**config.mk**
```make
export PLATFORM = asap7
export DESIGN_NAME = execute_alu_wbbuf_flat
export DESIGN_NICKNAME = d
export VERILOG_FILES = /design/src/rtl/execute_alu_wbbuf_pkg.sv /design/src/rtl/execute_alu_wbbuf_if.sv /design/src/rtl/execute_alu_wbbuf_entry.sv /design/src/rtl/execute_alu_wbbuf.sv /design/src/flat_wrapper.sv
export SDC_FILE = /design/constraint.sdc
export NUM_CORES = 1
export LEC_CHECK = 0
export BUFFER_PORTS_ARGS = -buffer_cell BUFx2_ASAP7_75t_R
export CAP_MARGIN = 20
export CORE_ASPECT_RATIO = 1.75
export CORE_MARGIN = 1
export CORE_UTILIZATION = 30
export CORNER = TC
export CTS_BUF_LIST = BUFx4_ASAP7_75t_R
export DETAILED_ROUTE_END_ITERATION = 8
export GPL_TIMING_DRIVEN = 0
export PLACE_DENSITY = 0.56
export RECOVER_POWER = 50
export SKIP_LAST_GASP = 1
export SYNTH_ARGS = -nofsm -noshare
export SYNTH_HDL_FRONTEND = slang
export SYNTH_SLANG_ARGS = --single-unit
```
**constraint.sdc**
```tcl
# times in ps, capacitances in fF
create_clock -name clk -period 210 [get_ports clk]
set_input_delay 63 -clock clk [delete_from_list [all_inputs] [get_ports clk]]
set_output_delay 63 -clock clk [all_outputs]
set_load 0.5 [all_outputs]
```
**src/rtl/execute_alu_wbbuf_pkg.sv**
```systemverilog
// Shared types and constants for the ALU writeback result buffer.
// Occupancy encodings and GPR index constants used by the buffer and its entries.
package execute_alu_wbbuf_pkg;
  localparam int DATA_W    = 32;
  localparam int GPR_IDX_W = 5;
  localparam logic [GPR_IDX_W-1:0] GPR_ZERO = 5'd0;

  typedef enum logic [1:0] {
    WBBUF_EMPTY = 2'd0,
    WBBUF_HEAD  = 2'd1,
    WBBUF_FULL  = 2'd2
  } wbbuf_state_e;
endpackage

```
**src/rtl/execute_alu_wbbuf_if.sv**
```systemverilog
// ALU-side and writeback-side handshake bundle of the result buffer.
// slave = the buffer itself, master = whatever drives it (ALU mux + writeback arbiter).
interface execute_alu_wbbuf_if #(parameter int TAG_W = 4);
  import execute_alu_wbbuf_pkg::*;

  logic                 i_valid;
  logic                 o_ready;
  logic [DATA_W-1:0]    i_result;
  logic [GPR_IDX_W-1:0] i_dst;
  logic [TAG_W-1:0]     i_tag;

  logic                 o_valid;
  logic                 i_ready;
  logic [DATA_W-1:0]    o_result;
  logic [GPR_IDX_W-1:0] o_dst;
  logic                 o_wen;
  logic [TAG_W-1:0]     o_tag;

  logic                 o_bypass_valid;
  logic [GPR_IDX_W-1:0] o_bypass_dst;
  logic [DATA_W-1:0]    o_bypass_data;

  modport slave (
    input  i_valid, i_result, i_dst, i_tag, i_ready,
    output o_ready, o_valid, o_result, o_dst, o_wen, o_tag,
           o_bypass_valid, o_bypass_dst, o_bypass_data
  );

  modport master (
    output i_valid, i_result, i_dst, i_tag, i_ready,
    input  o_ready, o_valid, o_result, o_dst, o_wen, o_tag,
           o_bypass_valid, o_bypass_dst, o_bypass_data
  );
endinterface

```
**src/rtl/execute_alu_wbbuf_entry.sv**
```systemverilog
// One buffered result: valid + result/dst/tag with load and clear.
// Clear drops only the valid bit; payload is left as-is since nothing reads it while invalid.
module execute_alu_wbbuf_entry
  import execute_alu_wbbuf_pkg::*;
#(
  parameter int TAG_W = 4
) (
  input  logic                 clk,
  input  logic                 resetn,
  input  logic                 clr,
  input  logic                 ld,
  input  logic [DATA_W-1:0]    result_d,
  input  logic [GPR_IDX_W-1:0] dst_d,
  input  logic [TAG_W-1:0]     tag_d,
  output logic                 vld_q,
  output logic [DATA_W-1:0]    result_q,
  output logic [GPR_IDX_W-1:0] dst_q,
  output logic [TAG_W-1:0]     tag_q
);

  always_ff @(posedge clk or negedge resetn) begin
    if (!resetn) begin
      vld_q    <= 1'b0;
      result_q <= '0;
      dst_q    <= '0;
      tag_q    <= '0;
    end else if (clr) begin
      vld_q    <= 1'b0;
    end else if (ld) begin
      vld_q    <= 1'b1;
      result_q <= result_d;
      dst_q    <= dst_d;
      tag_q    <= tag_d;
    end
  end

endmodule

```
**src/rtl/execute_alu_wbbuf.sv**
```systemverilog
// ALU result buffer: 2-entry skid (head + skid) feeding the writeback arbiter.
// Define EXECUTE_ALU_WBBUF_BYPASS_EN to drive the same-cycle bypass port from the head entry.
module execute_alu_wbbuf
  import execute_alu_wbbuf_pkg::*;
#(
  parameter int TAG_W = 4
) (
  input  logic               clk,
  input  logic               resetn,
  input  logic               i_flush,
  execute_alu_wbbuf_if.slave bus
);

  wbbuf_state_e state, state_nxt;

  logic                 acc, hand;
  logic                 head_ld, head_clr, head_from_skid;
  logic                 skid_ld, skid_clr;

  logic                 head_vld, skid_vld;
  logic [DATA_W-1:0]    head_result, skid_result, head_result_d;
  logic [GPR_IDX_W-1:0] head_dst, skid_dst, head_dst_d;
  logic [TAG_W-1:0]     head_tag, skid_tag, head_tag_d;

  // o_ready is just the inverted skid valid flop, so i_ready never reaches it combinationally
  assign acc  = bus.i_valid && !skid_vld;
  assign hand = head_vld && bus.i_ready;

  always_ff @(posedge clk or negedge resetn) begin
    if (!resetn) state <= WBBUF_EMPTY;
    else         state <= state_nxt;
  end

  always_comb begin
    state_nxt      = state;
    head_ld        = 1'b0;
    head_clr       = 1'b0;
    head_from_skid = 1'b0;
    skid_ld        = 1'b0;
    skid_clr       = 1'b0;
    if (i_flush) begin
      head_clr  = 1'b1;
      skid_clr  = 1'b1;
      state_nxt = WBBUF_EMPTY;
    end else begin
      case (state)
        WBBUF_EMPTY: begin
          if (acc) begin
            head_ld   = 1'b1;
            state_nxt = WBBUF_HEAD;
          end
        end
        WBBUF_HEAD: begin
          if (acc && hand) begin
            head_ld = 1'b1;
          end else if (acc) begin
            skid_ld   = 1'b1;
            state_nxt = WBBUF_FULL;
          end else if (hand) begin
            head_clr  = 1'b1;
            state_nxt = WBBUF_EMPTY;
          end
        end
        WBBUF_FULL: begin
          if (hand) begin
            head_ld        = 1'b1;
            head_from_skid = 1'b1;
            skid_clr       = 1'b1;
            state_nxt      = WBBUF_HEAD;
          end
        end
        default: state_nxt = WBBUF_EMPTY;
      endcase
    end
  end

  // Skid always drains into head first, keeping strict FIFO order
  assign head_result_d = head_from_skid ? skid_result : bus.i_result;
  assign head_dst_d    = head_from_skid ? skid_dst    : bus.i_dst;
  assign head_tag_d    = head_from_skid ? skid_tag    : bus.i_tag;

  execute_alu_wbbuf_entry #(.TAG_W(TAG_W)) u_head (
    .clk      (clk),
    .resetn   (resetn),
    .clr      (head_clr),
    .ld       (head_ld),
    .result_d (head_result_d),
    .dst_d    (head_dst_d),
    .tag_d    (head_tag_d),
    .vld_q    (head_vld),
    .result_q (head_result),
    .dst_q    (head_dst),
    .tag_q    (head_tag)
  );

  execute_alu_wbbuf_entry #(.TAG_W(TAG_W)) u_skid (
    .clk      (clk),
    .resetn   (resetn),
    .clr      (skid_clr),
    .ld       (skid_ld),
    .result_d (bus.i_result),
    .dst_d    (bus.i_dst),
    .tag_d    (bus.i_tag),
    .vld_q    (skid_vld),
    .result_q (skid_result),
    .dst_q    (skid_dst),
    .tag_q    (skid_tag)
  );

  assign bus.o_ready  = !skid_vld;
  assign bus.o_valid  = head_vld;
  assign bus.o_result = head_result;
  assign bus.o_dst    = head_dst;
  assign bus.o_tag    = head_tag;
  assign bus.o_wen    = head_vld && (head_dst != GPR_ZERO);

`ifdef EXECUTE_ALU_WBBUF_BYPASS_EN
  // Flush kills the bypass in the same cycle so squashed results never forward
  assign bus.o_bypass_valid = head_vld && (head_dst != GPR_ZERO) && !i_flush;
  assign bus.o_bypass_dst   = head_dst;
  assign bus.o_bypass_data  = head_result;
`else
  assign bus.o_bypass_valid = 1'b0;
  assign bus.o_bypass_dst   = '0;
  assign bus.o_bypass_data  = '0;
`endif

endmodule

```
**src/flat_wrapper.sv**
```systemverilog
// flat-port wrapper written by rule: the top's interface ports become plain ports
module execute_alu_wbbuf_flat import execute_alu_wbbuf_pkg::*;
#(
  parameter int TAG_W = 4
)
  (clk, resetn, i_flush, bus_i_valid, bus_i_result, bus_i_dst, bus_i_tag, bus_i_ready, bus_o_ready, bus_o_valid, bus_o_result, bus_o_dst, bus_o_wen, bus_o_tag, bus_o_bypass_valid, bus_o_bypass_dst, bus_o_bypass_data);
  execute_alu_wbbuf_if #(.TAG_W(TAG_W)) bus_i ();
  input  logic clk;
  input  logic resetn;
  input  logic i_flush;
  input wire logic [$bits(bus_i.i_valid)-1:0] bus_i_valid;
  input wire logic [$bits(bus_i.i_result)-1:0] bus_i_result;
  input wire logic [$bits(bus_i.i_dst)-1:0] bus_i_dst;
  input wire logic [$bits(bus_i.i_tag)-1:0] bus_i_tag;
  input wire logic [$bits(bus_i.i_ready)-1:0] bus_i_ready;
  output wire logic [$bits(bus_i.o_ready)-1:0] bus_o_ready;
  output wire logic [$bits(bus_i.o_valid)-1:0] bus_o_valid;
  output wire logic [$bits(bus_i.o_result)-1:0] bus_o_result;
  output wire logic [$bits(bus_i.o_dst)-1:0] bus_o_dst;
  output wire logic [$bits(bus_i.o_wen)-1:0] bus_o_wen;
  output wire logic [$bits(bus_i.o_tag)-1:0] bus_o_tag;
  output wire logic [$bits(bus_i.o_bypass_valid)-1:0] bus_o_bypass_valid;
  output wire logic [$bits(bus_i.o_bypass_dst)-1:0] bus_o_bypass_dst;
  output wire logic [$bits(bus_i.o_bypass_data)-1:0] bus_o_bypass_data;
  assign bus_i.i_valid = bus_i_valid;
  assign bus_i.i_result = bus_i_result;
  assign bus_i.i_dst = bus_i_dst;
  assign bus_i.i_tag = bus_i_tag;
  assign bus_i.i_ready = bus_i_ready;
  assign bus_o_ready = bus_i.o_ready;
  assign bus_o_valid = bus_i.o_valid;
  assign bus_o_result = bus_i.o_result;
  assign bus_o_dst = bus_i.o_dst;
  assign bus_o_wen = bus_i.o_wen;
  assign bus_o_tag = bus_i.o_tag;
  assign bus_o_bypass_valid = bus_i.o_bypass_valid;
  assign bus_o_bypass_dst = bus_i.o_bypass_dst;
  assign bus_o_bypass_data = bus_i.o_bypass_data;
  execute_alu_wbbuf #(.TAG_W(TAG_W)) u_core (.clk(clk), .resetn(resetn), .i_flush(i_flush), .bus(bus_i));
endmodule
```
**asap7_excerpts/config.mk**
```make
# Some lines of asap7/config.mk
# The design's config.mk overrides what is set with ?=.
export DONT_USE_CELLS          = *x1p*_ASAP7* *xp*_ASAP7*
export DONT_USE_CELLS          += SDF* ICG*
export PLACE_DENSITY ?= 0.60
export MIN_ROUTING_LAYER       ?= M2
export MIN_CLK_ROUTING_LAYER   ?= M4
export MAX_ROUTING_LAYER       ?= M7
```
**asap7_excerpts/tech.lef**
```lef
# Some lines of asap7/lef/asap7_tech_1x_201209.lef
LAYER M1
  TYPE ROUTING ;
  DIRECTION VERTICAL ;
  PITCH 0.036 ;
  WIDTH 0.018 ;
END M1
LAYER M2
  TYPE ROUTING ;
  DIRECTION HORIZONTAL ;
  WIDTH 0.018 ;
  PITCH 0.045 0.036 ;
END M2
LAYER M3
  TYPE ROUTING ;
  DIRECTION VERTICAL ;
  PITCH 0.036 ;
  WIDTH 0.018 ;
END M3
LAYER M4
  TYPE ROUTING ;
  DIRECTION HORIZONTAL ;
  PITCH 0.048 ;
  WIDTH 0.024 ;
END M4
LAYER M5
  TYPE ROUTING ;
  DIRECTION VERTICAL ;
  PITCH 0.048 ;
  WIDTH 0.024 ;
END M5
LAYER M6
  TYPE ROUTING ;
  DIRECTION HORIZONTAL ;
  PITCH 0.064 ;
  WIDTH 0.032 ;
END M6
LAYER M7
  TYPE ROUTING ;
  DIRECTION VERTICAL ;
  PITCH 0.064 ;
  WIDTH 0.032 ;
  TYPE ROUTING ;
  DIRECTION VERTICAL ;
END M7
# Some lines of asap7/lef/asap7sc7p5t_28_R_1x_220121a.lef
SITE asap7sc7p5t
  CLASS CORE ;
  SIZE 0.054 BY 0.270 ;
END asap7sc7p5t
```
**asap7_excerpts/setRC.tcl**
```tcl
# Some lines of asap7/setRC.tcl
# Resistance in kohm and capacitance in fF, per um of wire. Final timing uses extracted values instead.
set_layer_rc -layer M2 -resistance 4.62311E-02 -capacitance 1.84542E-01
set_layer_rc -layer M3 -resistance 3.63251E-02 -capacitance 1.53955E-01
set_layer_rc -layer M4 -resistance 2.03083E-02 -capacitance 1.89434E-01
set_layer_rc -layer M5 -resistance 1.93005E-02 -capacitance 1.71593E-01
set_layer_rc -layer M6 -resistance 1.18619E-02 -capacitance 1.76146E-01
set_layer_rc -layer M7 -resistance 1.25311E-02 -capacitance 1.47030E-01
set_wire_rc -signal -resistance 3.23151E-02 -capacitance 1.73323E-01
set_wire_rc -clock -resistance 5.13971E-02 -capacitance 1.44549E-01
```
**asap7_excerpts/cells.lib**
```liberty
/* An excerpt, not the whole library; the values are those that the flow read. Cells: for some kinds
   of gate, the type with the most instances after synthesis of the first run. It also covers part
   of the worst setup path after synthesis of the first run. Delay tables are given for some arcs of
   that path, cut to the rows and columns near its slews and loads. Units and nominal conditions,
   the same in each file, are given once. Other cells, attributes and tables are omitted. */
/* asap7/lib/NLDM/asap7sc7p5t_INVBUF_RVT_TT_nldm_220122.lib.gz */
library (asap7sc7p5t_INVBUF_RVT_TT_nldm_211120) {
  delay_model : table_lookup;
  capacitive_load_unit (1,ff);
  leakage_power_unit : "1pW";
  time_unit : "1ps";
  voltage_unit : "1V";
  nom_temperature : 25;
  nom_voltage : 0.7;
  operating_conditions (PVT_0P7V_25C) {
    process : 1;
    temperature : 25;
    voltage : 0.7;
  }
  lu_table_template (delay_template_7x7_x1) {
    variable_1 : input_net_transition;
    variable_2 : total_output_net_capacitance;
  }
  cell (BUFx2_ASAP7_75t_R) {
    area : 0.0729;
    leakage_power () {
      value : 136.426;
    }
    pin (Y) {
      direction : output;
      function : "A";
    }
    pin (A) {
      direction : input;
      capacitance : 0.534279;
      rise_capacitance : 0.534279;
      fall_capacitance : 0.53423;
    }
  }
  cell (BUFx6f_ASAP7_75t_R) {
    area : 0.1458;
    pin (Y) {
      direction : output;
      function : "A";
      timing () {
        related_pin : "A";
        timing_sense : positive_unate;
        timing_type : combinational;
        cell_rise (delay_template_7x7_x1) {
          index_1 ("10, 20, 40");
          index_2 ("2.88, 5.76, 11.52");
          values ( \
            "16.4199, 18.8364, 23.095", \
            "19.7255, 22.1322, 26.3731", \
            "24.7103, 27.1907, 31.4782" \
          );
        }
      }
    }
    pin (A) {
      direction : input;
      capacitance : 1.20287;
      rise_capacitance : 1.20169;
      fall_capacitance : 1.20287;
    }
  }
  cell (INVx1_ASAP7_75t_R) {
    area : 0.04374;
    leakage_power () {
      value : 51.1588;
    }
    pin (Y) {
      direction : output;
      function : "!A";
    }
    pin (A) {
      direction : input;
      capacitance : 0.619928;
      rise_capacitance : 0.619928;
      fall_capacitance : 0.619647;
    }
  }
  cell (INVx5_ASAP7_75t_R) {
    area : 0.10206;
    pin (Y) {
      direction : output;
      function : "!A";
      timing () {
        related_pin : "A";
        timing_sense : negative_unate;
        timing_type : combinational;
        cell_rise (delay_template_7x7_x1) {
          index_1 ("40, 80");
          index_2 ("2.88, 5.76, 11.52");
          values ( \
            "13.8627, 18.4145, 25.2708", \
            "18.6264, 24.9926, 34.5325" \
          );
        }
      }
    }
    pin (A) {
      direction : input;
      capacitance : 2.90749;
      rise_capacitance : 2.90695;
      fall_capacitance : 2.90749;
    }
  }
}
/* asap7/lib/NLDM/asap7sc7p5t_OA_RVT_TT_nldm_211120.lib.gz */
library (asap7sc7p5t_OA_RVT_TT_nldm_211120) {
  cell (OA21x2_ASAP7_75t_R) {
    area : 0.10206;
    leakage_power () {
      value : 177.822;
    }
    pin (Y) {
      direction : output;
      function : "(A1 * B) + (A2 * B)";
    }
    pin (A1) {
      direction : input;
      capacitance : 0.554684;
      rise_capacitance : 0.547145;
      fall_capacitance : 0.554684;
    }
    pin (A2) {
      direction : input;
      capacitance : 0.584891;
      rise_capacitance : 0.583924;
      fall_capacitance : 0.584891;
    }
    pin (B) {
      direction : input;
      capacitance : 0.572654;
      rise_capacitance : 0.572654;
      fall_capacitance : 0.565111;
    }
  }
}
/* asap7/lib/NLDM/asap7sc7p5t_SEQ_RVT_TT_nldm_220123.lib */
library (asap7sc7p5t_SEQ_RVT_TT_nldm_220123) {
  lu_table_template (delay_template_7x7) {
    variable_1 : input_net_transition;
    variable_2 : total_output_net_capacitance;
  }
  cell (DFFASRHQNx1_ASAP7_75t_R) {
    area : 0.37908;
    leakage_power () {
      value : 288.555;
    }
    pin (QN) {
      direction : output;
      function : "IQN";
      timing () {
        related_pin : "CLK";
        timing_sense : non_unate;
        timing_type : rising_edge;
        cell_fall (delay_template_7x7) {
          index_1 ("5, 10");
          index_2 ("2.88, 5.76, 11.52");
          values ( \
            "67.2161, 80.6453, 102.26", \
            "68.9454, 82.3745, 103.994" \
          );
        }
      }
    }
    pin (CLK) {
      direction : input;
      capacitance : 0.462899;
      rise_capacitance : 0.462899;
      fall_capacitance : 0.461096;
    }
    pin (D) {
      direction : input;
      capacitance : 0.561679;
      rise_capacitance : 0.561679;
      fall_capacitance : 0.558755;
    }
    pin (RESETN) {
      direction : input;
      capacitance : 0.73979;
      rise_capacitance : 0.73979;
      fall_capacitance : 0.737324;
    }
    pin (SETN) {
      direction : input;
      capacitance : 1.07945;
      rise_capacitance : 1.07724;
      fall_capacitance : 1.07945;
    }
    ff (IQN,IQNN) {
      clear : "!SETN";
      clocked_on : "CLK";
      next_state : "!D";
      preset : "!RESETN";
    }
  }
}
/* asap7/lib/NLDM/asap7sc7p5t_SIMPLE_RVT_TT_nldm_211120.lib.gz */
library (asap7sc7p5t_SIMPLE_RVT_TT_nldm_211120) {
  lu_table_template (delay_template_7x7_x1) {
    variable_1 : input_net_transition;
    variable_2 : total_output_net_capacitance;
  }
  cell (AND4x1_ASAP7_75t_R) {
    area : 0.10206;
    pin (Y) {
      direction : output;
      function : "(A * B * C * D)";
      timing () {
        related_pin : "A";
        timing_sense : positive_unate;
        timing_type : combinational;
        cell_rise (delay_template_7x7_x1) {
          index_1 ("20, 40, 80");
          index_2 ("0.72, 1.44, 2.88");
          values ( \
            "30.1695, 34.3027, 41.2806", \
            "35.3455, 39.5415, 46.5247", \
            "42.5399, 46.7576, 53.8977" \
          );
        }
      }
    }
    pin (A) {
      direction : input;
      capacitance : 0.59462;
      rise_capacitance : 0.593463;
      fall_capacitance : 0.59462;
    }
    pin (B) {
      direction : input;
      capacitance : 0.552521;
      rise_capacitance : 0.552521;
      fall_capacitance : 0.541169;
    }
    pin (C) {
      direction : input;
      capacitance : 0.549304;
      rise_capacitance : 0.549304;
      fall_capacitance : 0.53609;
    }
    pin (D) {
      direction : input;
      capacitance : 0.567779;
      rise_capacitance : 0.567779;
      fall_capacitance : 0.554802;
    }
  }
}
```
### Word-level counts from Yosys, hierarchy flattened

Index checks and enable logic that the tools add are counted.

* equality and inequality tests: 6
* multiplexer cells: 29
* bitwise operators: 2
* reduce and logical (&&, ||, !) cells: 12

Operators with widths (count)
* 32-bit two-way mux: 1
* 1-bit two-way mux: 18
* 2-bit two-way mux: 6
* 3-bit by 2-bit != test with 1-bit output, second input constant: 2
* 2-bit one-hot mux with 3 select lines: 1
* 5-bit two-way mux: 1
* 5-bit nonzero test: 1
* 1-bit logical AND: 4
* 4-bit two-way mux: 1
* 4-bit by 2-bit != test with 1-bit output, second input constant: 1
* 2-bit AND reduction: 2
* 4-bit AND reduction: 1
* 2-bit nonzero test: 2
* 3-bit != test, second input constant: 1
* 1-bit one-hot mux with 3 select lines: 1
* 2-bit by 1-bit == test with 1-bit output, second input constant: 1
* 2-bit == test, second input constant: 1
* 2-bit zero test: 1
* 1-bit NOT: 2
* 1-bit zero test: 1

* bits in registers: 86
* bits of input ports: 46
* output and inout bits: 82
* logic and storage cells: 58

### Logic depth before layout (Yosys ltp)

Gate-level depths: netlist of the first run.

* word-level depth: 8
* gate-level depth with buffers: 5
* depth with buffers taken out: 4

### Hierarchy

A second synthesis of the first run with hierarchy kept.

* cells, all modules: 521
* area total of the unflattened synthesis: 69.328 um2

Modules (own cells, without submodules)
* execute_alu_wbbuf_entry: instances 2, cells each 182, area each 27.294 um2, seq. area each 15.921 um2
* execute_alu_wbbuf: instances 1, cells each 157, area each 14.740 um2, seq. area each 0.758 um2

### Worst setup path after synthesis of the first run

Ideal clock, no wire load.

* path kind: register -> register
* start: register u_core.u_head.vld_q
* end: register u_core.u_head.result_q[12]
* data arrival time: 221.6 ps
* required time: 189.2 ps
* setup slack: -32.4 ps
* cell stages (with the launch flop): 6
* buffers on the path: 1
* clock period less this slack: 242.4 ps
* cell sequence: DFFASRHQNx1 INVx5 AND4x1 OA211x2 BUFx6f OA222x2

* longest elaborated chain between the ends: 8
* elaborated cells on any way between the ends: 15

RTL lines
* start: declaration: RTL line execute_alu_wbbuf_entry.sv:15 `output logic vld_q,`
* start signal: assignment: RTL line execute_alu_wbbuf_entry.sv:23 `vld_q <= 1'b0;`
* start signal: assignment: RTL line execute_alu_wbbuf_entry.sv:28 `vld_q <= 1'b0;`
* start signal: assignment: RTL line execute_alu_wbbuf_entry.sv:30 `vld_q <= 1'b1;`
* 1-bit logical AND (*): RTL line execute_alu_wbbuf.sv:27 `assign hand = head_vld && bus.i_ready;`
* 1-bit two-way mux: RTL line execute_alu_wbbuf.sv:59, execute_alu_wbbuf.sv:65
* 1-bit two-way mux: RTL line execute_alu_wbbuf.sv:56 `end else if (acc) begin`
* 1-bit two-way mux: RTL line execute_alu_wbbuf.sv:54 `if (acc && hand) begin`
* 1-bit two-way mux: RTL line execute_alu_wbbuf.sv:46 `case (state)`
* 1-bit two-way mux: RTL line execute_alu_wbbuf.sv:41 `if (i_flush) begin`
* 1-bit NOT (no source line)
* 2-bit AND reduction (no source line)
* end signal: assignment: RTL line execute_alu_wbbuf_entry.sv:31 `result_q <= result_d;`
* end: declaration: RTL line execute_alu_wbbuf_entry.sv:16 `output logic [DATA_W-1:0] result_q,`

Every way passes the cells marked *; elsewhere a longest branch is shown, timed or not.
A chain may end at the register's enable or synchronous reset.

### Final worst setup path of the first run

* start: register u_core.u_head.dst_q[2]
* end: output bus_o_wen

* longest elaborated chain between the ends: 2

RTL lines
* start: declaration: RTL line execute_alu_wbbuf_entry.sv:17 `output logic [GPR_IDX_W-1:0] dst_q,`
* start signal: assignment: RTL line execute_alu_wbbuf_entry.sv:32 `dst_q <= dst_d;`
* 5-bit nonzero test: RTL line execute_alu_wbbuf.sv:115 `assign bus.o_wen = head_vld && (head_dst != GPR_ZERO);`
* 1-bit logical AND: RTL line execute_alu_wbbuf.sv:115
* end: declaration: RTL line flat_wrapper.sv:20 `output wire logic [$bits(bus_i.o_wen)-1:0] bus_o_wen;`

Every way passes these cells.

### Cells and area after synthesis of the first run, for the excerpt's cell types

Instances and area
* DFFASRHQNx1: count 86, area 32.601 um2
* INVx1: count 86, area 3.762 um2
* BUFx2: count 54, area 3.937 um2
* OA21x2: count 43, area 4.389 um2
* BUFx6f: count 4, area 0.583 um2
* AND4x1: count 1, area 0.102 um2
* INVx5: count 1, area 0.102 um2
* types not in the excerpt (21): count 109, area 13.589 um2
* all cells: count 384, area 59.064 um2

### Cell delays on the worst setup path before layout of the first run

Ideal clock, no wire load.

* path kind: register -> register
* launch clock arrival: 0.0 ps

Arcs
* DFFASRHQNx1: pins CLK to QN, edge in and out rise to fall, input slew 0.0 ps, fanout 3, load 4.52 fF, cell delay 73.1 ps, output arrival 73.1 ps
* INVx5: pins A to Y, edge in and out fall to rise, input slew 48.6 ps, fanout 8, load 4.84 fF, cell delay 18.3 ps, output arrival 91.4 ps
* AND4x1: pins A to Y, edge in and out rise to rise, input slew 20.8 ps, fanout 2, load 1.10 fF, cell delay 32.6 ps, output arrival 124.0 ps
* OA211x2: pins A2 to Y, edge in and out rise to rise, input slew 18.4 ps, fanout 5, load 5.32 fF, cell delay 39.5 ps, output arrival 163.5 ps
* BUFx6f: pins A to Y, edge in and out rise to rise, input slew 30.8 ps, fanout 10, load 5.15 fF, cell delay 24.3 ps, output arrival 187.8 ps
* OA222x2: pins C2 to Y, edge in and out rise to rise, input slew 12.5 ps, fanout 1, load 0.56 fF, cell delay 33.7 ps, output arrival 221.6 ps

* data arrival time: 221.6 ps
* required time: 189.2 ps
* setup slack: -32.4 ps

==> results by group, run 1 <==
Outcome
  – Result of the run: complete, but fails checks
  – Failing checks: setup timing

Yosys
  – Count of state elements after synthesis: 86
  – Mean instance size in the synthesized netlist: 0.154 µm²
  – Sequential cell area fraction in the yosys report: 0.552
  – Commonest cells in the synthesized netlist: 86 x DFFASRHQNx1, 86 x INVx1, 54 x BUFx2
  – Area fraction of the dominant cell type after synthesis: 0.552
  – Number of cells produced by synthesis: 384
  – Distinct cells, synth: 28
  – Number of warnings reported in the yosys synthesis log: 1
  – Syn Std Cell Area: 59.1 µm²
  – Primary FF master, synth: DFFASRHQNx1
  – Largest area contributor in the synthesized netlist: DFFASRHQNx1
  – Async set or reset register ratio after synthesis: 1.00
  – Ranking of synthesized cells by area: DFFASRHQNx1 55%, OA222x2 12%, OA21x2 7.4%, BUFx2 6.7%, INVx1 6.4%

GRT
  – Largest net degree at the start of global routing: 37
  – GRT Residual Overflow: 0
  – Number of global-route vias before repair: 4,572
  – Wire length of the first global-routing pass: 2.38 mm
  – GRT Total Usage: 0.0722

Die
  – Placeable core area: ~190 µm²
  – DIE AREA: 259 µm²
  – Count of standard-cell rows: just under 70
  – Initial standard-cell utilization of the core: 0.306
  – Die Width: 12.6 µm
  – Height of the die: 20.6 µm
  – IO Pins: 128

Setup path
  – Critical path launch point: u_core.u_head.dst_q[2]$_DFFE_PN0P_
  – Critical Path Max Stage Delay: 61 ps
  – Max stage delay cell, worst path: DFFASRHQNx1
  – Critical R2R Launch: u_core.u_head.vld_q$_DFFE_PN0P_
  – CP Launch Type: flip-flop
  – Top fanout value on the critical path: 2
  – Critical path class: flip-flop to primary output
  – Crit end category: primary output
  – Ordered list of cells on the worst path: INVx2 -> OR4x1 -> OA21x2 -> BUFx3
  – Critical Path RT: 147 ps
  – Worst endpoint data arrival time: 216 ps

Finish
  – Count of placed standard cells in the final layout, fillers left out: 809
  – Number of fill cells: 1,024
  – Post-route cell area: 85.3 µm²
  – Sequential cell area: 32.6 µm²
  – Area of the multi-input gates: 17.9 µm²
  – Layout Area Growth over Synthesis: 44.5%
  – Fraction of final layout cells sized beyond drive strength 1: 0.493
  – N_diodes: 0
  – # nets final: 714

CTS
  – CTS max path bufs: 2
  – TritonCTS clock tree: done
  – Clock Pin Slew Worst Setup and Hold Paths: 25 ps
  – Number of H-tree branching levels: 3
  – Later-pin clock latency in the skew report: between 60 and 70 ps
  – Number of buffers added by the clock tree synthesis step: 9
  – Clock root buffer master: BUFx4
  – Sink Count: between 80 and 90

Route
  – Routed length on M3: 823 µm
  – Routed via count divided by cell count: ~5.8
  – Routed Antenna Nets: 0
  – M2 wire length: 524 µm
  – Residual DRC: 0
  – Number of vias in the routed layout: 4,664
  – Post-detailed-route wirelength per cell: 1.91 µm
  – First-iteration detailed-routing DRC count: 83
  – Number of iterations in the first detailed-routing pass: 3
  – Routed wl M4: approximately 110 µm
  – Total length of routed wires: 1.55 mm

STA
  – Setup WS post-layout: -69.2 ps
  – Shortest clock period the worst path allows after layout: 279 ps
  – Final Hold Violating Endpoints: 0
  – Transition time at the pin with the least slew margin: 149 ps
  – Period utilisation layout: 1.33
  – Minimum hold slack: 14.5 ps
  – Largest clock skew in the final design: about 4.0 ps
  – Timing-limited maximum frequency: 3580 MHz
  – Slew Limit Headroom: 0.534
  – Slew Limit Fails: 0
  – RSZ-0062 raised after global routing: yes
  – Count of final setup violators: 133

Job
  – Count of max-cap constraint violations: 0

Pwr
  – Overall power of the completed layout: approximately 1.8 mW
  – Areal power density over the cells: 21,000 nW/µm²
  – Worst IR drop on VDD: 6.24 mV
  – Static leakage: 66.3 nW

Worst hold path
  – Worst hold path class: primary input to flip-flop
  – Hold Path Origin: i_flush

Placed design
  – Hpwl dp: 1.06 mm
  – Placed Area: 76.2 µm²
  – Buffers on Ports: 89
  – DP Cell Count: 733
  – Last weighted congestion value of the routability-driven placer: 0.520
[sequential cells by signal, indices dropped and copies added, names as in the netlist]
name	count
u_core.u_skid.result_q	32
u_core.u_skid.dst_q	5
u_core.u_head.dst_q	5
u_core.u_head.vld_q	1
u_core.u_head.result_q	32
u_core.u_head.tag_q	4
u_core.u_skid.tag_q	4
u_core.u_skid.vld_q	1
u_core.state	2
[report_power, final]
| group | switching, mW | internal (mW) |
|---|---|---|
| clock network | 0.166 | 0.0939 |
| registers | 0.0579 | 0.741 |
| logic | 0.292 | 0.441 |
| total | 0.516 | 1.28 |
[metal layers]
layer,part of all wire,GRT usage
M2,0.34,0.139
M3,0.53,0.155
M4,0.073,0.0203
M5,0.057,0.0372
M6,0,0
M7,0,0
[placed cells by master, fill, tap and decap left out, drive strengths merged]
cell type  count
DFFASRHQN     86
TIELO         38
TIEHI         86
NAND3          1
AO32           1
AND2           1
NAND2          2
OAI21          1
BUF          223
NOR2           3
AND4           1
OR3           41
AOI21          2
OA22           1
OA222         41
OR5            1
AO21           2
NOR3           1
INV           93
OA21          43
AND3           2
OR4            1
OA211          2
[critical path, delay by kind of cell, from the launching register on]
kind	cells	cell delay, ps
AOI/OAI and AO/OA	1	24
buffers and inverters	2	28
DFF	1	61
and+or+nand+nor	1	38
[cell type report]
class,count,area share
flip-flops and latches,86,0.382
clock buffers,10,0.0120
multi-input cells,147,0.210
inverters,87,0.0465
plain buffers,59,0.0682
clock inverters,6,0.00444
tie cells,124,0.0636
well taps,136,0.0465
repair buffers,154,0.167
[through the flow]
step	utilization	setup slack (ps)	TNS [ps]
5_1_grt	0.441	-78.0	-6420
3_3_place_gp	0.391	-59.2	-4648
2_1_floorplan	-	-32.4	-2192
3_5_place_dp	0.394	-57.6	-4090
4_1_cts	0.433	-71.6	-4725
6_report	0.441	-69.2	-5142
[cell families (layout without fill, tap and decap cells)]
| logic type | after synthesis | count (layout) | share of synthesized area |
|---|---|---|---|
| AO/OA/AOI/OAI | 93 | 93 | 0.213 |
| AND/OR/NAND/NOR | 54 | 54 | 0.0854 |
| buffers and inverters | 149 | 316 | 0.148 |
| other | 2 | 124 | 0.00148 |
| flip-flops | 86 | 86 | 0.552 |
[worst paths after layout]
| kind | end | slack [ps] | cells after the start |
|---|---|---|---|
| setup / recovery | bus_o_wen | -69 | 4 |
| hold / removal | u_core.u_skid.vld_q$_DFFE_PN0P_ | 15 | 2 |
| setup reg to reg | u_core.u_head.result_q[25]$_DFFE_PN0P_ | -69 | 7 |
| hold reg to reg | u_core.u_skid.tag_q[3]$_DFFE_PN0P_ | 71 | 2 |
| max in group asynchronous | u_core.u_skid.result_q[14]$_DFFE_PN0P_ | -3 | 4 |
| min in group asynchronous | u_core.u_head.dst_q[0]$_DFFE_PN0P_ | 23 | 2 |
[repair_timing]
action | in CTS | in global routing
endpoints found under the hold margin | 5 | 0
pin swaps | 44 | 10
cloned | 10 | 1
setup buffers | 35 | 20
setup endpoints to repair | 128 | 128
hold buffers | 1 | 0
resized for setup | 94 | 12
Note: power is estimated with default switching activity, not from simulation.
==> inputs of run 2 (changes only) <==
- CORE_UTILIZATION: 30 -> 50
- CTS_CLUSTER_DIAMETER: default -> 30
- PLACE_DENSITY: 0.56 -> 0.89
==> run 2 against run 1 <==
Combinational power fell by 3.3%; sequential share of layout area rose by 0.93 points; largest power group unchanged; critical path type unchanged; global-route usage rose by 3.5 points; total power fell by 1.2%; clock skew rose by 0.84 ps; final area fell by 2.4%; critical path depth did not move; the run still ends with setup timing unresolved; clock-buffer cell count fell by 1; cell count fell by 4.8%; largest cell class unchanged; first-iteration DRC count rose by 37%; utilization rose by 29 points.
==> results by group, run 2 (synthesis gave the netlist of run 1 again) <==
Outcome
  – Result of the run: complete, but fails checks
  – Failing checks: setup timing

GRT
  – GRT Residual Overflow: 0
  – Number of global-route vias before repair: 4,555
  – Largest net degree at the start of global routing: 45
  – GRT Total Usage: 0.107
  – Wire length of the first global-routing pass: 2.23 mm

Die
  – Placeable core area: approximately 110 µm²
  – DIE AREA: roughly 170 µm²
  – Initial standard-cell utilization of the core: 0.516
  – Height of the die: 16.4 µm
  – Count of standard-cell rows: 52
  – IO Pins: ~130
  – Die Width: 10.2 µm

STA
  – Transition time at the pin with the least slew margin: roughly 210 ps
  – Timing-limited maximum frequency: 3590 MHz
  – Minimum hold slack: around 14 ps
  – Period utilisation layout: 1.33
  – Largest clock skew in the final design: 4.80 ps
  – Final Hold Violating Endpoints: 0
  – Slew Limit Headroom: 0.343
  – Count of final setup violators: 127
  – Setup WS post-layout: -68.4 ps
  – Slew Limit Fails: 0
  – Shortest clock period the worst path allows after layout: about 280 ps
  – Setup TNS: -4792 ps
  – RSZ-0062 raised after global routing: yes

Setup path
  – Critical path class: flip-flop to primary output
  – Number of buffer and inverter instances along the worst setup path: 2
  – Cell family with most CP delay: flip-flops
  – CP Launch Type: flip-flop
  – Top fanout value on the critical path: 2
  – Crit end category: primary output
  – Max stage delay cell, worst path: DFFASRHQNx1
  – Ordered list of cells on the worst path: INVx2 -> OR4x1 -> OA21x2 -> BUFx3
  – Worst endpoint data arrival time: 215 ps
  – Critical Path Max Stage Delay: 62 ps
  – Critical Path RT: about 150 ps

Route
  – Routed Antenna Nets: 0
  – M2 wire length: 432 µm
  – Routed wl M4: between 100 and 150 µm
  – Number of vias in the routed layout: 4,685
  – Routed via count divided by cell count: 6.08
  – Routed length on M3: 774 µm
  – Residual DRC: 0
  – First-iteration detailed-routing DRC count: 114
  – Max Used Layer: M5
  – Total length of routed wires: 1.44 mm
  – Number of iterations in the first detailed-routing pass: 4
  – Post-detailed-route wirelength per cell: about 1.9 µm

CTS
  – Later-pin clock latency in the skew report: 66 ps
  – Number of H-tree branching levels: 3
  – Sink Count: 86
  – Clock Pin Slew Worst Setup and Hold Paths: 27 ps
  – CTS max path bufs: 2
  – Clock root buffer master: BUFx4
  – TritonCTS clock tree: done
  – Number of buffers added by the clock tree synthesis step: 9

Finish
  – # nets final: just over 700
  – Count of placed standard cells in the final layout, fillers left out: 770
  – Largest regs: u_core.u_head.result_q x32, u_core.u_skid.result_q x32
  – Most frequent standard cell in the layout excluding fill and tap cells: BUFx2
  – Fraction of final layout cells sized beyond drive strength 1: 0.483
  – Layout Area Growth over Synthesis: 41.1%
  – N_diodes: 0
  – Core utilization of the finished layout: 0.728
  – Commonest cells after routing, fill and taps aside: 93 x BUFx2, 86 x DFFASRHQNx1, 86 x TIEHIx1, 80 x INVx1, 75 x BUFx3

Pwr
  – Static leakage: 63.3 nW
  – Clock group share of total power: 0.146
  – Overall power of the completed layout: 1.77 mW
  – Worst IR drop on VDD: 4.76 mV
  – Cell internal pwr: 1.25 mW
  – Share of power burned in combinational logic: 0.401
  – Areal power density over the cells: 21,200 nW/µm²
  – Net switching component of the power: 0.518 mW
  – Switching fraction of total power: 0.293
  – Relative contribution of sequential cells to total power: 0.453

Placed design
  – Hpwl dp: approximately 990 µm
  – Buffers on Ports: 89
  – Last weighted congestion value of the routability-driven placer: 0.549
  – DP Cell Count: 700

Worst hold path
  – Worst hold path class: primary input to flip-flop

Job
  – Count of max-cap constraint violations: 0
## run 2: power groups by stage
stage | sequential [mW] | clock [mW] | combinational [mW]
final | 0.801 | 0.259 | 0.709
after CTS | 0.801 | 0.258 | 0.691
after global placement | 0.814 | 0 | 0.563
after floorplan | 0.806 | 0 | 0.421
after detailed placement | 0.815 | 0 | 0.577
after global routing | 0.809 | 0.272 | 0.742
## run 2: through the flow
step	instance area, µm²	worst slack [ps]
after floorplan	65.1	-32.4
after global placement	74.6	-52.5
after detailed placement	75.0	-52.4
after CTS	82.6	-69.0
after global routing	83.3	-73.9
final	83.3	-68.4
## run 2: cell type report
cell class | instances | area [µm²]
plain buffers | 62 | 5.69
clock buffers | 9 | 0.919
clock inverters | 7 | 0.496
fillers | 616 | 31.2
inverters | 87 | 3.95
multi-input cells | 150 | 18.2
flip-flops and latches | 86 | 32.6
well taps | 104 | 3.03
tie cells | 124 | 5.42
repair buffers | 141 | 13.0
## run 2: path summary, 6_finish.rpt
kind                                                        start                                endpoint  slack, ps  cells past startpoint
setup / recovery               u_core.u_head.dst_q[0]$_DFFE_PN0P_                               bus_o_wen        -68                      4
hold / removal                                            i_flush         u_core.u_skid.vld_q$_DFFE_PN0P_         14                      2
setup reg to reg                  u_core.u_head.vld_q$_DFFE_PN0P_      u_core.u_head.tag_q[2]$_DFFE_PN0P_        -60                      6
hold reg to reg            u_core.u_skid.result_q[23]$_DFFE_PN0P_  u_core.u_head.result_q[23]$_DFFE_PN0P_         70                      2
max in group asynchronous                                  resetn  u_core.u_head.result_q[19]$_DFFE_PN0P_         55                      2
min in group asynchronous                                  resetn  u_core.u_skid.result_q[28]$_DFFE_PN0P_         29                      1
## run 2: routing by layer
metal	global-route usage	vias to the layer above
M7	0	-
M6	0	0
M5	0.0498	0
M4	0.0300	88
M3	0.239	348
M2	0.203	2537
M1	-	1712
## run 2: repair_timing
action                                  4_1_cts  5_1_grt
setup buffers                                35        7
resized for setup                            87        7
endpoints found under the setup margin      128      128
hold buffers                                  0        0
gates cloned                                 14        0
pin swaps                                    46        7
==> inputs of run 3 (changes only) <==
- REMOVE_ABC_BUFFERS: default -> 1
==> run 3 against run 2 <==
The flow still finishes with violations (setup timing); first-iteration DRC count rose by 5.3%; setup slack got worse by 2.5 ps; die area is the same; utilization grew 1.7 points; clock skew down 0.14 ps; via count rose by 13%; clock power increased by 5%; combinational power grew 11%; largest power group unchanged.
==> results by group, run 3 (synthesis gave the netlist of run 1 again) <==
Outcome
  – Result of the run: complete, but fails checks
  – Failing checks: setup timing

Setup path
  – Number of stages on the worst setup path: 4
  – CP Launch Type: flip-flop
  – Worst endpoint data arrival time: 218 ps
  – Critical Path RT: 147 ps
  – Reg2Reg Setup Slack: -63 ps
  – Critical R2R Launch: u_core.u_head.vld_q$_DFFE_PN0P_
  – Cell family with most CP delay: flip-flops
  – Top fanout value on the critical path: 2
  – Critical path class: flip-flop to primary output
  – Reg2Reg Capture Point: u_core.u_head.result_q[9]$_DFFE_PN0P_
  – R2R cell count: 6
  – Critical path launch point: u_core.u_head.dst_q[1]$_DFFE_PN0P_
  – Number of buffer and inverter instances along the worst setup path: 2
  – Ordered list of cells on the worst path: INVx2 -> OR4x1 -> OA21x2 -> BUFx3
  – Max stage delay cell, worst path: DFFASRHQNx1
  – Crit end category: primary output
  – Critical Path Max Stage Delay: around 63 ps

Route
  – M2 wire length: 472 µm
  – Total length of routed wires: 1.87 mm
  – Residual DRC: 0
  – Number of iterations in the first detailed-routing pass: 4
  – First-iteration detailed-routing DRC count: 120
  – Max Used Layer: M5
  – Routed Antenna Nets: 0
  – Post-detailed-route wirelength per cell: 2.45 µm
  – Number of vias in the routed layout: 5,287
  – Routed length on M3: 1.00 mm
  – Routed via count divided by cell count: between 6 and 7
  – Routed wl M4: 260 µm

Placed design
  – Buffers on Ports: 89
  – Last weighted congestion value of the routability-driven placer: 0.533
  – Setup slack at placement: -242 ps
  – Hpwl dp: 898 µm

STA
  – Final Hold Violating Endpoints: 0
  – Setup WS post-layout: -70.9 ps
  – Shortest clock period the worst path allows after layout: 281 ps
  – Slew Limit Headroom: 0.430
  – Setup TNS: -5128 ps
  – Largest clock skew in the final design: about 4.7 ps
  – Period utilisation layout: 1.34
  – Timing-limited maximum frequency: 3560 MHz
  – Transition time at the pin with the least slew margin: 182 ps
  – Minimum hold slack: around 11 ps
  – Count of final setup violators: 129
  – RSZ-0062 raised after global routing: yes
  – Slew Limit Fails: 0

GRT
  – Largest net degree at the start of global routing: 40
  – GRT Total Usage: 0.134
  – GRT Residual Overflow: 0
  – Wire length of the first global-routing pass: 2.68 mm
  – Number of global-route vias before repair: 4,937

CTS
  – Clock Pin Slew Worst Setup and Hold Paths: 28 ps
  – Clock root buffer master: BUFx4
  – CTS max path bufs: 2
  – Later-pin clock latency in the skew report: 66 ps
  – Number of buffers added by the clock tree synthesis step: 9
  – Sink Count: between 80 and 90
  – TritonCTS clock tree: done
  – Number of H-tree branching levels: 3

Die
  – DIE AREA: 167 µm²
  – Die Width: around 10 µm
  – Initial standard-cell utilization of the core: 0.516
  – Height of the die: 16.4 µm
  – IO Pins: 128
  – Placeable core area: 114 µm²
  – Count of standard-cell rows: between 50 and 60

Finish
  – Sequential cell area: between 30 and 40 µm²
  – Layout Area Growth over Synthesis: 44.4%
  – # nets final: 700
  – Commonest cells after routing, fill and taps aside: 93 x BUFx3, 86 x DFFASRHQNx1, 86 x TIEHIx1, 81 x INVx1, 48 x BUFx2
  – Most frequent standard cell in the layout excluding fill and tap cells: BUFx3
  – Number of fill cells: between 500 and 600
  – Fraction of final layout cells sized beyond drive strength 1: 0.476
  – N_diodes: 0
  – Largest regs: u_core.u_head.result_q x32, u_core.u_skid.result_q x32
  – Area of the multi-input gates: 22.5 µm²

Pwr
  – Worst IR drop on VDD: 7.18 mV
  – Areal power density over the cells: 21,800 nW/µm²
  – Static leakage: around 62 nW

Worst hold path
  – Worst hold path class: primary input to asynchronous set/reset pin

Job
  – Count of max-cap constraint violations: 0
## run 3: cell count changes in the layout (fill, tap and decap cells not counted), sizes merged
| cell | previous run | this run |
|---|---|---|
| INV | 94 | 93 |
| OR5 | 1 | 4 |
| BUF | 212 | 181 |
| NOR2 | 4 | 3 |
| AO21 | 2 | 7 |
| OA211 | 3 | 9 |
| NAND2 | 3 | 7 |
| AND4 | 1 | 2 |
| NAND3 | 1 | 8 |
## run 3: through the flow
stage          cell area (µm²)  instances  total power [mW]  utilization
3_5_place_dp              70.2        641              1.37        0.613
6_report                  85.3        763              1.86        0.745
4_1_cts                   82.5        740              1.79        0.720
5_1_grt                   85.3        763              1.91        0.745
3_3_place_gp              69.1        637              1.35        0.603
2_1_floorplan             59.5        444              1.20            -
## run 3: report_power, final
group,switching (mW),internal (mW)
Combinational,0.338,0.448
Clock,0.173,0.0980
Sequential,0.0616,0.741
Total,0.573,1.29
## run 3: timing repair
item,CTS,global route
resized for setup,89,19
setup buffers,54,21
pin swaps,30,31
gates cloned,28,5
hold buffers,1,0
hold endpoints to repair,12,0
endpoints found under the setup margin,128,130
## run 3: how the worst max path moves through the flow
| stage | endpoint | slack (ps) |
|---|---|---|
| final | bus_o_wen | -71 |
| after global placement | u_core.u_skid.result_q[11]$_DFFE_PN0P_ | -343 |
| after floorplan | u_core.u_skid.dst_q[0]$_DFFE_PN0P_ | -232 |
| after global routing | bus_o_wen | -78 |
| after detailed placement | u_core.u_skid.result_q[0]$_DFFE_PN0P_ | -242 |
| after CTS | bus_o_wen | -70 |
## run 3: layout make-up
class,count,share of cell area
clock inverter,6,0.00547
timing repair buffer,171,0.191
clock buffer,10,0.0120
tie,124,0.0636
sequential,86,0.382
inverter,87,0.0463
tap,104,0.0356
multi-input combinational,175,0.264
## run 3: per-layer routing
layer / GRT usage / vias to the layer above
M7: 0 / -
M6: 0 / 0
M5: 0.0612 / 0
M4: 0.0423 / 114
M3: 0.294 / 596
M2: 0.257 / 2825
M1: - / 1752
## run 3: worst register-to-register path: cells and delay by family (launching register included)
kind,cells,stage delay (ps)
compound gates,3,107
flops,1,81
buf+inv,3,68
